**config.mk**
```make
export PLATFORM = ihp-sg13g2
export DESIGN_NAME = pipeline_stage_skid
export DESIGN_NICKNAME = d
export VERILOG_FILES = /design/src/rtl/pipeline_stage_skid.sv
export SDC_FILE = /design/constraint.sdc
export NUM_CORES = 1
export LEC_CHECK = 0
export BUFFER_PORTS_ARGS = -buffer_cell sg13g2_buf_2
export CORE_UTILIZATION = 55
export DETAILED_ROUTE_END_ITERATION = 8
export PLACE_DENSITY = 0.83
export SYNTH_ARGS = -nofsm -noshare
export SYNTH_HDL_FRONTEND = slang
export SYNTH_SLANG_ARGS = --single-unit
```
**constraint.sdc**
```tcl
create_clock -name clk -period 8.1 [get_ports clk]
set_input_delay 0 -clock clk [delete_from_list [all_inputs] [get_ports clk]]
set_output_delay 0 -clock clk [all_outputs]
set_load 0.01 [all_outputs]
```
**src/rtl/pipeline_stage_skid.sv**
```systemverilog
// Pipeline stage register with a 2-entry skid buffer and registered in_ready.
// Stall holds contents, flush inserts a zero-control bubble, and saturating counters track stalls and flushes.
module pipeline_stage_skid #(
    parameter int CTRL_WIDTH  = 16,
    parameter int DATA_WIDTH  = 128,
    parameter bit CLEAR_DATA  = 1'b0,
    parameter int COUNT_WIDTH = 16
) (
    input  logic                   clk,
    input  logic                   rst,
    input  logic                   flush,
    input  logic                   cnt_clr,
    input  logic                   in_valid,
    output logic                   in_ready,
    input  logic [CTRL_WIDTH-1:0]  in_ctrl,
    input  logic [DATA_WIDTH-1:0]  in_data,
    output logic                   out_valid,
    input  logic                   out_ready,
    output logic [CTRL_WIDTH-1:0]  out_ctrl,
    output logic [DATA_WIDTH-1:0]  out_data,
    output logic [1:0]             occupancy,
    output logic [COUNT_WIDTH-1:0] stall_cnt,
    output logic [COUNT_WIDTH-1:0] flush_cnt
);

    // Handshake: a transfer happens on a rising edge where valid and ready are both 1;
    // in_ready is decoded from the registered state only, so it never depends on out_ready.
    // The state encoding equals the entry count, so occupancy exposes the FSM state directly.
    typedef enum logic [1:0] {
        ST_EMPTY = 2'd0,
        ST_ONE   = 2'd1,
        ST_FULL  = 2'd2
    } state_e;

    state_e state_q, state_d;

    logic [CTRL_WIDTH-1:0]  main_ctrl_q, main_ctrl_d;
    logic [DATA_WIDTH-1:0]  main_data_q, main_data_d;
    logic [CTRL_WIDTH-1:0]  skid_ctrl_q, skid_ctrl_d;
    logic [DATA_WIDTH-1:0]  skid_data_q, skid_data_d;
    logic [COUNT_WIDTH-1:0] stall_cnt_q, stall_cnt_d;
    logic [COUNT_WIDTH-1:0] flush_cnt_q, flush_cnt_d;

    logic in_fire;
    logic out_fire;
    logic load_main_in;
    logic load_main_skid;
    logic load_skid_in;
    logic stall_hit;
    logic flush_hit;

    assign in_fire   = in_valid & (state_q != ST_FULL);
    assign out_fire  = (state_q != ST_EMPTY) & out_ready;
    assign stall_hit = (state_q != ST_EMPTY) & ~out_ready;
    assign flush_hit = flush & (state_q != ST_EMPTY);

    always_ff @(posedge clk or posedge rst) begin
        if (rst) begin
            state_q <= ST_EMPTY;
        end else begin
            state_q <= state_d;
        end
    end

    always_comb begin
        state_d        = state_q;
        load_main_in   = 1'b0;
        load_main_skid = 1'b0;
        load_skid_in   = 1'b0;
        if (flush) begin
            state_d = ST_EMPTY;
        end else begin
            unique case (state_q)
                ST_EMPTY: begin
                    if (in_fire) begin
                        state_d      = ST_ONE;
                        load_main_in = 1'b1;
                    end
                end
                ST_ONE: begin
                    if (in_fire && out_fire) begin
                        load_main_in = 1'b1;
                    end else if (in_fire) begin
                        state_d      = ST_FULL;
                        load_skid_in = 1'b1;
                    end else if (out_fire) begin
                        state_d = ST_EMPTY;
                    end
                end
                ST_FULL: begin
                    if (out_fire) begin
                        state_d        = ST_ONE;
                        load_main_skid = 1'b1;
                    end
                end
                default: state_d = ST_EMPTY;
            endcase
        end
    end

    always_comb begin
        in_ready  = (state_q != ST_FULL);
        out_valid = (state_q != ST_EMPTY);
        occupancy = state_q;
        out_ctrl  = out_valid ? main_ctrl_q : '0;
        out_data  = main_data_q;
        stall_cnt = stall_cnt_q;
        flush_cnt = flush_cnt_q;
    end

    // Flush clears control so stale entries can never look like live instructions.
    always_comb begin
        main_ctrl_d = main_ctrl_q;
        main_data_d = main_data_q;
        skid_ctrl_d = skid_ctrl_q;
        skid_data_d = skid_data_q;
        if (flush) begin
            main_ctrl_d = '0;
            skid_ctrl_d = '0;
            if (CLEAR_DATA) begin
                main_data_d = '0;
                skid_data_d = '0;
            end
        end else begin
            if (load_main_in) begin
                main_ctrl_d = in_ctrl;
                main_data_d = in_data;
            end else if (load_main_skid) begin
                main_ctrl_d = skid_ctrl_q;
                main_data_d = skid_data_q;
            end
            if (load_skid_in) begin
                skid_ctrl_d = in_ctrl;
                skid_data_d = in_data;
            end
        end
    end

    always_comb begin
        stall_cnt_d = stall_cnt_q;
        flush_cnt_d = flush_cnt_q;
        if (cnt_clr) begin
            stall_cnt_d = '0;
            flush_cnt_d = '0;
        end else begin
            if (stall_hit && (stall_cnt_q != '1)) begin
                stall_cnt_d = stall_cnt_q + 1'b1;
            end
            if (flush_hit && (flush_cnt_q != '1)) begin
                flush_cnt_d = flush_cnt_q + 1'b1;
            end
        end
    end

    always_ff @(posedge clk or posedge rst) begin
        if (rst) begin
            main_ctrl_q <= '0;
            main_data_q <= '0;
            skid_ctrl_q <= '0;
            skid_data_q <= '0;
            stall_cnt_q <= '0;
            flush_cnt_q <= '0;
        end else begin
            main_ctrl_q <= main_ctrl_d;
            main_data_q <= main_data_d;
            skid_ctrl_q <= skid_ctrl_d;
            skid_data_q <= skid_data_d;
            stall_cnt_q <= stall_cnt_d;
            flush_cnt_q <= flush_cnt_d;
        end
    end

endmodule

```
==> results.cfg, run 1 <==
[run_status]
status = finished, final reports clean

[clock_network]
cts_tree = built
clock-root-buffer = buf_8
htree_levels = 3
clock_path_buffers = 3
cts_resized = 0
clock_sinks = 322
hold_buffers = 149
path_clk_slew_ns = 0.03
cts_setup_buffers = 0
numCtsBuffers = 50
insertion_delay_ns = 0.32

[setup_path]
r2r_start = occupancy[0]
crit_type = flip-flop to flip-flop
slowest_stage = nor3_1
cp-startpoint = occupancy[0]
cp_num_buf_inv = 5
critPathMaxStageDelay_ns = 0.41
crit_path_cell_trace = nor2b_1 -> nor3_1 -> or2_1 -> buf_1 -> buf_1 -> buf_1 -> buf_1 -> buf_1 -> o21ai_1
worstPathArrival_ns = 2.63
cp-start-kind = flip-flop
cp_common_cell = buf_1
r2r_setup_slack_ns = 5.65
crit_family = buffers and inverters
cp.required_ns = 8.29
critical_path.endpoint_type = flip-flop
cp_max_fo = 8

[finish]
drive_gt1_frac = 0.2173
area_growth_pct = 31.09
antenna_cells = 0
final_cell_mix = buf_2, dfrbpq_1, mux2_1
final_core_util = 0.7346
stdcell_count = 1822
final_common_cell = buf_2
nets = 1966
finalInstanceArea_mm2 = 0.03344

[global_route]
grt_max_degree = 9
overflow = 0
grt_pass1_vias = 12270
grt_pass1_wl_um = 94830
antenna_found_initial = 0
grt_usage = 0.1310

[routing]
drtPass1Iterations = 5
first_iter_violations = 1165
final_antenna_net_count = 0
viasPerCell = 6.699
drc_errors = 0
wirelength_um = 63820
avgRoutedWirePerCell_um = 35.03
num_vias = 12210

[sta]
fmaxAchievable_mhz = 408.7
worst_pin_slew_ns = 0.5029
drv_slew = 0
fin_tns_setup_ns = 0
setup_viol = 0
maxSlewHeadroom = 0.7994
fanout_violations = 0
hold_viol = 0
fin_crit_ns = 2.447
skew_ns = 0.01463
rsz0062_at_grt = no
timing.final.crit_share = 0.3021

[place]
place_area_mm2 = 0.02857
dp.cells = 1615
port_buffers = 329
place_hpwl_um = 41030
routabilityCongestion = 0.5928

[logic_synthesis]
synthTopCellsByArea = dfrbpq_1, mux2_1, a22oi_1
yosys.area.top_type = dfrbpq_1
ys_ff_latch = 322
synth_nets = 1366
yosysSeqAreaShare = 0.6185
ys_types = 32
synth_top_area_share = 0.6185
synth.avg_cell_area_um2 = 20.98
yosysWarnings = 1
syn_area_mm2 = 0.02551
netlist_instances = 1216

[power]
power_mw = 4.582
p_leak_nw = 1101
power.density_mw_per_mm2 = 137.0
ir_drop_mv = 1.668

[worst_hold_path]
min_path_type = input pin to async pin

[die]
fp.dieW_um = 250.4
fp.coreArea_mm2 = 0.04552
taps = 0
rows = 56
ios = 330
die_area_mm2 = 0.06268
chipHeight_um = 250.4
start_util = 0.5604

[job]
maxCapViolCount = 0
[flip-flops by register name, summed over array words and instances, names as in the netlist]
| name | cells |
|---|---|
| skid_ctrl_q | 16 |
| out_data | 128 |
| skid_data_q | 128 |
| main_ctrl_q | 16 |
| flush_cnt | 16 |
| occupancy | 2 |
| stall_cnt | 16 |
[metal layers]
metal / global-route usage / vias up / routed length, um
Metal5: 0 / - / 13
Metal4: 0.01191 / 4 / 4327
Metal3: 0.1857 / 586 / 25940
Metal2: 0.3433 / 5915 / 33540
Metal1: - / 5701 / -
[logic make-up after synthesis]
| logic type | count (synthesis) | share of synthesized area |
|---|---|---|
| flops | 322 | 0.6185 |
| simple gates | 190 | 0.06851 |
| compound gates | 293 | 0.1134 |
| mux | 178 | 0.1267 |
| buf+inv | 233 | 0.07292 |
[cell usage after synthesis]
master      n
nand2b_1   20
or2_1       1
mux2_2      1
or3_2       2
buf_2      37
nor2_1     31
or3_1       5
nand2_2     1
buf_1      22
nand4_1    10
nand2_1    23
nor4_2      1
nor3_1     20
or4_2       1
nor2b_1    32
nor3_2      1
o21ai_1   153
buf_4      14
dfrbpq_1  322
or4_1       2
nor2b_2     1
and2_1     17
mux2_1    177
a21oi_1    11
a221oi_1    1
nand3_1     6
nand3b_1    1
nor2_2      1
a22oi_1   128
nor4_1     14
inv_1     144
buf_8      16
[report_power, final]
part,switching (mW),internal (mW)
logic,0.228,0.257
clock network,0.481,0.955
registers,0.124,2.54
total,0.833,3.75
[metrics by stage]
stage	hold WS, ns	worst slack, ns
floorplan	0.09557	2.466
global placement	0.1575	5.860
detailed placement	0.1716	5.710
CTS	0.01288	5.677
global route	0.02133	5.440
finish	0.03523	5.653
[final timing paths]
kind,end,cells after the start
max in group asynchronous,out_data[98],10
worst max register to register,out_data[27],9
worst max-delay path,out_data[27],9
worst min register to register,out_data[2],2
min in group clk,skid_ctrl_q[10],5
worst min-delay path,out_data[1],2
[layout make-up]
| class | count | area (um2) |
|---|---|---|
| clock buffer | 58 | 2435 |
| sequential | 322 | 15770 |
| inverter | 144 | 783.8 |
| multi-input combinational | 661 | 7875 |
| timing repair buffer | 637 | 6572 |
| fill | 1605 | 12080 |
Power figures use the tool's default switching activity.
==> run 2: changes to the inputs <==
CORE_UTILIZATION = 49   (was 55)
PLACE_DENSITY = 0.78   (was 0.83)
clock period = 2.12 ns   (was 8.1 ns; I/O delays follow)
==> results.cfg, run 2 (same netlist as run 1, synthesis figures left out) <==
[clock_network]
numCtsBuffers = 50
htree_levels = 3
insertion_delay_ns = 0.32
clock_sinks = 322
clock-root-buffer = buf_8
cts_resized = 0
clock_path_buffers = 3
hold_buffers = 150
cts_setup_buffers = 0
path_clk_slew_ns = 0.03
cts_tree = built

[finish]
antenna_cells = 0
drive_gt1_frac = 0.2231
area_growth_pct = 31.75
final_common_cell = buf_2
final_cell_mix = buf_2, dfrbpq_1, mux2_1
fillCellCount = 2096
final_core_util = 0.6623
finalInstanceArea_mm2 = 0.03361
stdcell_count = 1838
nets = 1982

[place]
dp.cells = 1630
place_hpwl_um = 42100
place_area_mm2 = 0.02872
port_buffers = 329
routabilityCongestion = 0.6026

[sta]
timing.final.crit_share = 0.8668
maxSlewHeadroom = 0.8008
drv_slew = 0
skew_ns = 0.007400
worst_pin_slew_ns = 0.4995
rsz0062_at_grt = no
fmaxAchievable_mhz = 544.2
fanout_violations = 0
fin_tns_setup_ns = 0
fin_crit_ns = 1.838
setup_viol = 0
hold_viol = 0

[routing]
first_iter_violations = 805
num_vias = 11750
metal3_length_um = 26060
final_antenna_net_count = 0
wirelength_um = 59960
viasPerCell = 6.393
drc_errors = 0
drtPass1Iterations = 5
metal4WireLength_um = 2414
avgRoutedWirePerCell_um = 32.62
wl_metal2_um = 31490

[setup_path]
critPathMaxStageDelay_ns = 0.30
crit_type = flip-flop to flip-flop
cp.required_ns = 2.28
slowest_stage = nor3_1
cp_common_cell = buf_1
cp_max_fo = 8
critical_path.endpoint_type = flip-flop
cp-start-kind = flip-flop
worstPathArrival_ns = 2.00
crit_path_cell_trace = nand2b_1 -> nor3_1 -> buf_2 -> buf_1 -> buf_1 -> buf_1 -> a22oi_1 -> o21ai_1

[power]
ir_drop_mv = 13.58
p_leak_nw = 1395
power_mw = 17.41
power.density_mw_per_mm2 = 517.9

[job]
maxCapViolCount = 0

[global_route]
grt_max_degree = 9
grt_usage = 0.1110
overflow = 0
grt_pass1_wl_um = 90590
antenna_found_initial = 0
grt_pass1_vias = 12110

[die]
ios = 330
die_area_mm2 = 0.06926
start_util = 0.5027
fp.coreArea_mm2 = 0.05074
rows = 59
chipHeight_um = 263.2
taps = 0
fp.dieW_um = 263.2

[worst_hold_path]
min_path_type = input pin to flip-flop

[run_status]
status = finished, final reports clean
## run 2: changes by cell type in the layout (fill, tap and decap cells not counted)
cell | previous run | this run
buf_8 | 9 | 10
dlygate4sd3_1 | 149 | 150
inv_1 | 144 | 143
buf_2 | 329 | 341
inv_4 | 0 | 1
buf_1 | 159 | 161
## run 2: metal layers
metal,GRT usage,vias to the layer above,share of wire
Metal1,-,5728,-
Metal2,0.2828,5641,0.53
Metal3,0.1686,381,0.43
Metal4,0.004414,0,0.040
Metal5,0,-,0
## run 2: worst paths after layout
path | startpoint | endpoint | slack (ns) | cells past startpoint
setup / recovery | occupancy[1] | out_data[22] | 0.28 | 8
hold / removal | in_ctrl[15] | skid_ctrl_q[15] | 0.23 | 4
setup reg to reg | occupancy[1] | out_data[22] | 0.28 | 8
hold reg to reg | out_data[59] | out_data[59] | 0.30 | 2
max in group asynchronous | rst | out_data[22] | 0.96 | 6
min in group asynchronous | rst | out_data[35] | 0.32 | 3
## run 2: layout make-up
type / instances / area, um2 / area share
clock buffers: 58 / 2435 / 0.07245
multi-input cells: 661 / 7875 / 0.2343
inverters: 144 / 789.3 / 0.02348
flip-flops and latches: 322 / 15770 / 0.4694
repair buffers: 653 / 6735 / 0.2004
## run 2: where the power goes
| part | switching, mW | total [mW] | internal (mW) |
|---|---|---|---|
| Clock | 1.82 | 5.47 | 3.65 |
| Combinational | 0.806 | 1.79 | 0.985 |
| Sequential | 0.454 | 10.1 | 9.69 |
| Total | 3.08 | 17.4 | 14.3 |
## run 2: stage by stage
step | worst slack [ns] | hold slack (ns)
floorplan | 0.5114 | 0.09557
global placement | 0.4354 | 0.1709
detailed placement | 0.3017 | 0.1735
CTS | 0.2472 | 0.1953
global route | 0.07122 | 0.2004
finish | 0.2824 | 0.2253
## run 2: critical path, delay by kind of cell (launching register included)
family | cells | cell delay (ns)
buffers and inverters | 4 | 0.80
AND/OR/NAND/NOR | 2 | 0.42
flip-flops | 1 | 0.23
AO/OA/AOI/OAI | 2 | 0.23
==> run 3: changes to the inputs <==
CORE_UTILIZATION = 55   (was 49)
PLACE_DENSITY = 0.83   (was 0.78)
clock period = 1.7 ns   (was 2.12 ns; I/O delays follow)
==> results.cfg, run 3 (same netlist as run 1, synthesis figures left out) <==
[routing]
viasPerCell = 6.710
metal3_length_um = 26900
final_antenna_net_count = 0
drc_errors = 0
wirelength_um = 66290
first_iter_violations = 1061
wl_metal2_um = 34950
topRoutingLayerUsed = Metal5
drtPass1Iterations = 5
num_vias = 12440
avgRoutedWirePerCell_um = 35.75
metal4WireLength_um = 4434

[setup_path]
crit_type = flip-flop to flip-flop
slowest_stage = buf_1
cp.required_ns = 1.89
critical_path.endpoint_type = flip-flop
cp-start-kind = flip-flop
crit_path_cell_trace = nand2b_1 -> nor3_1 -> buf_8 -> buf_1 -> buf_1 -> mux2_1
cp_max_fo = 8
cp_common_cell = buf_1
critPathMaxStageDelay_ns = 0.27
worstPathArrival_ns = 1.74

[finish]
final_core_util = 0.7445
final_cell_mix = buf_2, dfrbpq_1, mux2_1
finalInstanceArea_mm2 = 0.03389
final_common_cell = buf_2
multi_input_area_mm2 = 0.007875
regArea_mm2 = 0.01577
area_growth_pct = 32.86
nets = 1998
drive_gt1_frac = 0.2352
fillCellCount = 1606
antenna_cells = 0

[place]
place_hpwl_um = 41690
routabilityCongestion = 0.5965
place_area_mm2 = 0.02902
port_buffers = 329
dp_slack_ns = 0.2165

[sta]
skew_ns = 0.01610
hold_viol = 0
timing.final.crit_share = 0.9095
rsz0062_at_grt = no
fanout_violations = 0
setup_viol = 0
drv_slew = 0
fin_tns_setup_ns = 0
fin_ws_ns = 0.1539
worst_pin_slew_ns = 0.3435
fmaxAchievable_mhz = 646.8
maxSlewHeadroom = 0.8630
fin_crit_ns = 1.546

[global_route]
grt_usage = 0.1356
grt_pass1_vias = 12410
grt_pass1_wl_um = 98040
antenna_found_initial = 0
overflow = 0
grt_max_degree = 9

[clock_network]
htree_levels = 3
cts_tree = built
path_clk_slew_ns = 0.03
clock_path_buffers = 3
clock-root-buffer = buf_8
numCtsBuffers = 50
cts_setup_buffers = 0
clock_sinks = 322
insertion_delay_ns = 0.33

[die]
chipHeight_um = 250.4
start_util = 0.5604
fp.dieW_um = 250.4
rows = 56
die_area_mm2 = 0.06268
taps = 0
ios = 330
fp.coreArea_mm2 = 0.04552

[power]
ir_drop_mv = 33.72
power.density_mw_per_mm2 = 648.0
p_leak_nw = 1077
power_mw = 21.96

[worst_hold_path]
min_path_type = input pin to async pin

[run_status]
status = finished, final reports clean

[job]
maxCapViolCount = 0
-- run 3: cell count changes in the layout (fill, tap and decap cells not counted), sizes merged --
cell | previous run | this run
buf | 561 | 578
dlygate4sd3 | 150 | 149
-- run 3: area by class of cell --
class / instances / share of cell area
multi-input cells: 661 / 0.2323
inverters: 144 / 0.02329
clock buffers: 58 / 0.07185
repair buffers: 669 / 0.2071
flip-flops and latches: 322 / 0.4654
-- run 3: worst max-delay path: cells and delay by family, from the launching register on --
| kind | cells | cell delay [ns] |
|---|---|---|
| buf+inv | 3 | 0.55 |
| simple gates | 2 | 0.38 |
| flops | 1 | 0.25 |
| mux | 1 | 0.24 |
-- run 3: report_power, final --
part | internal, mW | total (mW) | switching (mW)
registers | 12.1 | 12.7 | 0.607
logic | 1.25 | 2.34 | 1.09
clock network | 4.55 | 6.93 | 2.38
-- run 3: per-stage QoR --
stage | cells | hold WS (ns)
5_1_grt | 1854 | 0.02152
4_1_cts | 1854 | 0.02464
2_1_floorplan | 1216 | 0.09557
6_report | 1854 | 0.04297
3_5_place_dp | 1647 | 0.1747
3_3_place_gp | 1647 | 0.1679
-- run 3: metal layers --
metal   vias to the layer above  track usage
Metal2                     6019       0.3533
Metal4                        4      0.01572
Metal3                      668       0.1912
Metal5                        -   0.00005587
Metal1                     5750            -
-- run 3: final timing paths --
| path | start | end | slack [ns] | cells after the start |
|---|---|---|---|---|
| max | occupancy[0] | skid_data_q[122] | 0.15 | 6 |
| min | rst | out_data[1] | 0.04 | 3 |
| max reg2reg | occupancy[0] | skid_data_q[122] | 0.15 | 6 |
| min reg2reg | out_data[50] | out_data[50] | 0.30 | 2 |
| max in group asynchronous | rst | out_data[112] | 0.99 | 5 |
| min in group clk | in_ctrl[1] | skid_ctrl_q[1] | 0.23 | 4 |
-- run 3: repair_timing --
action,4_1_cts,5_1_grt
hold buffers,149,0
hold endpoints to repair,294,0
resized for setup,0,0
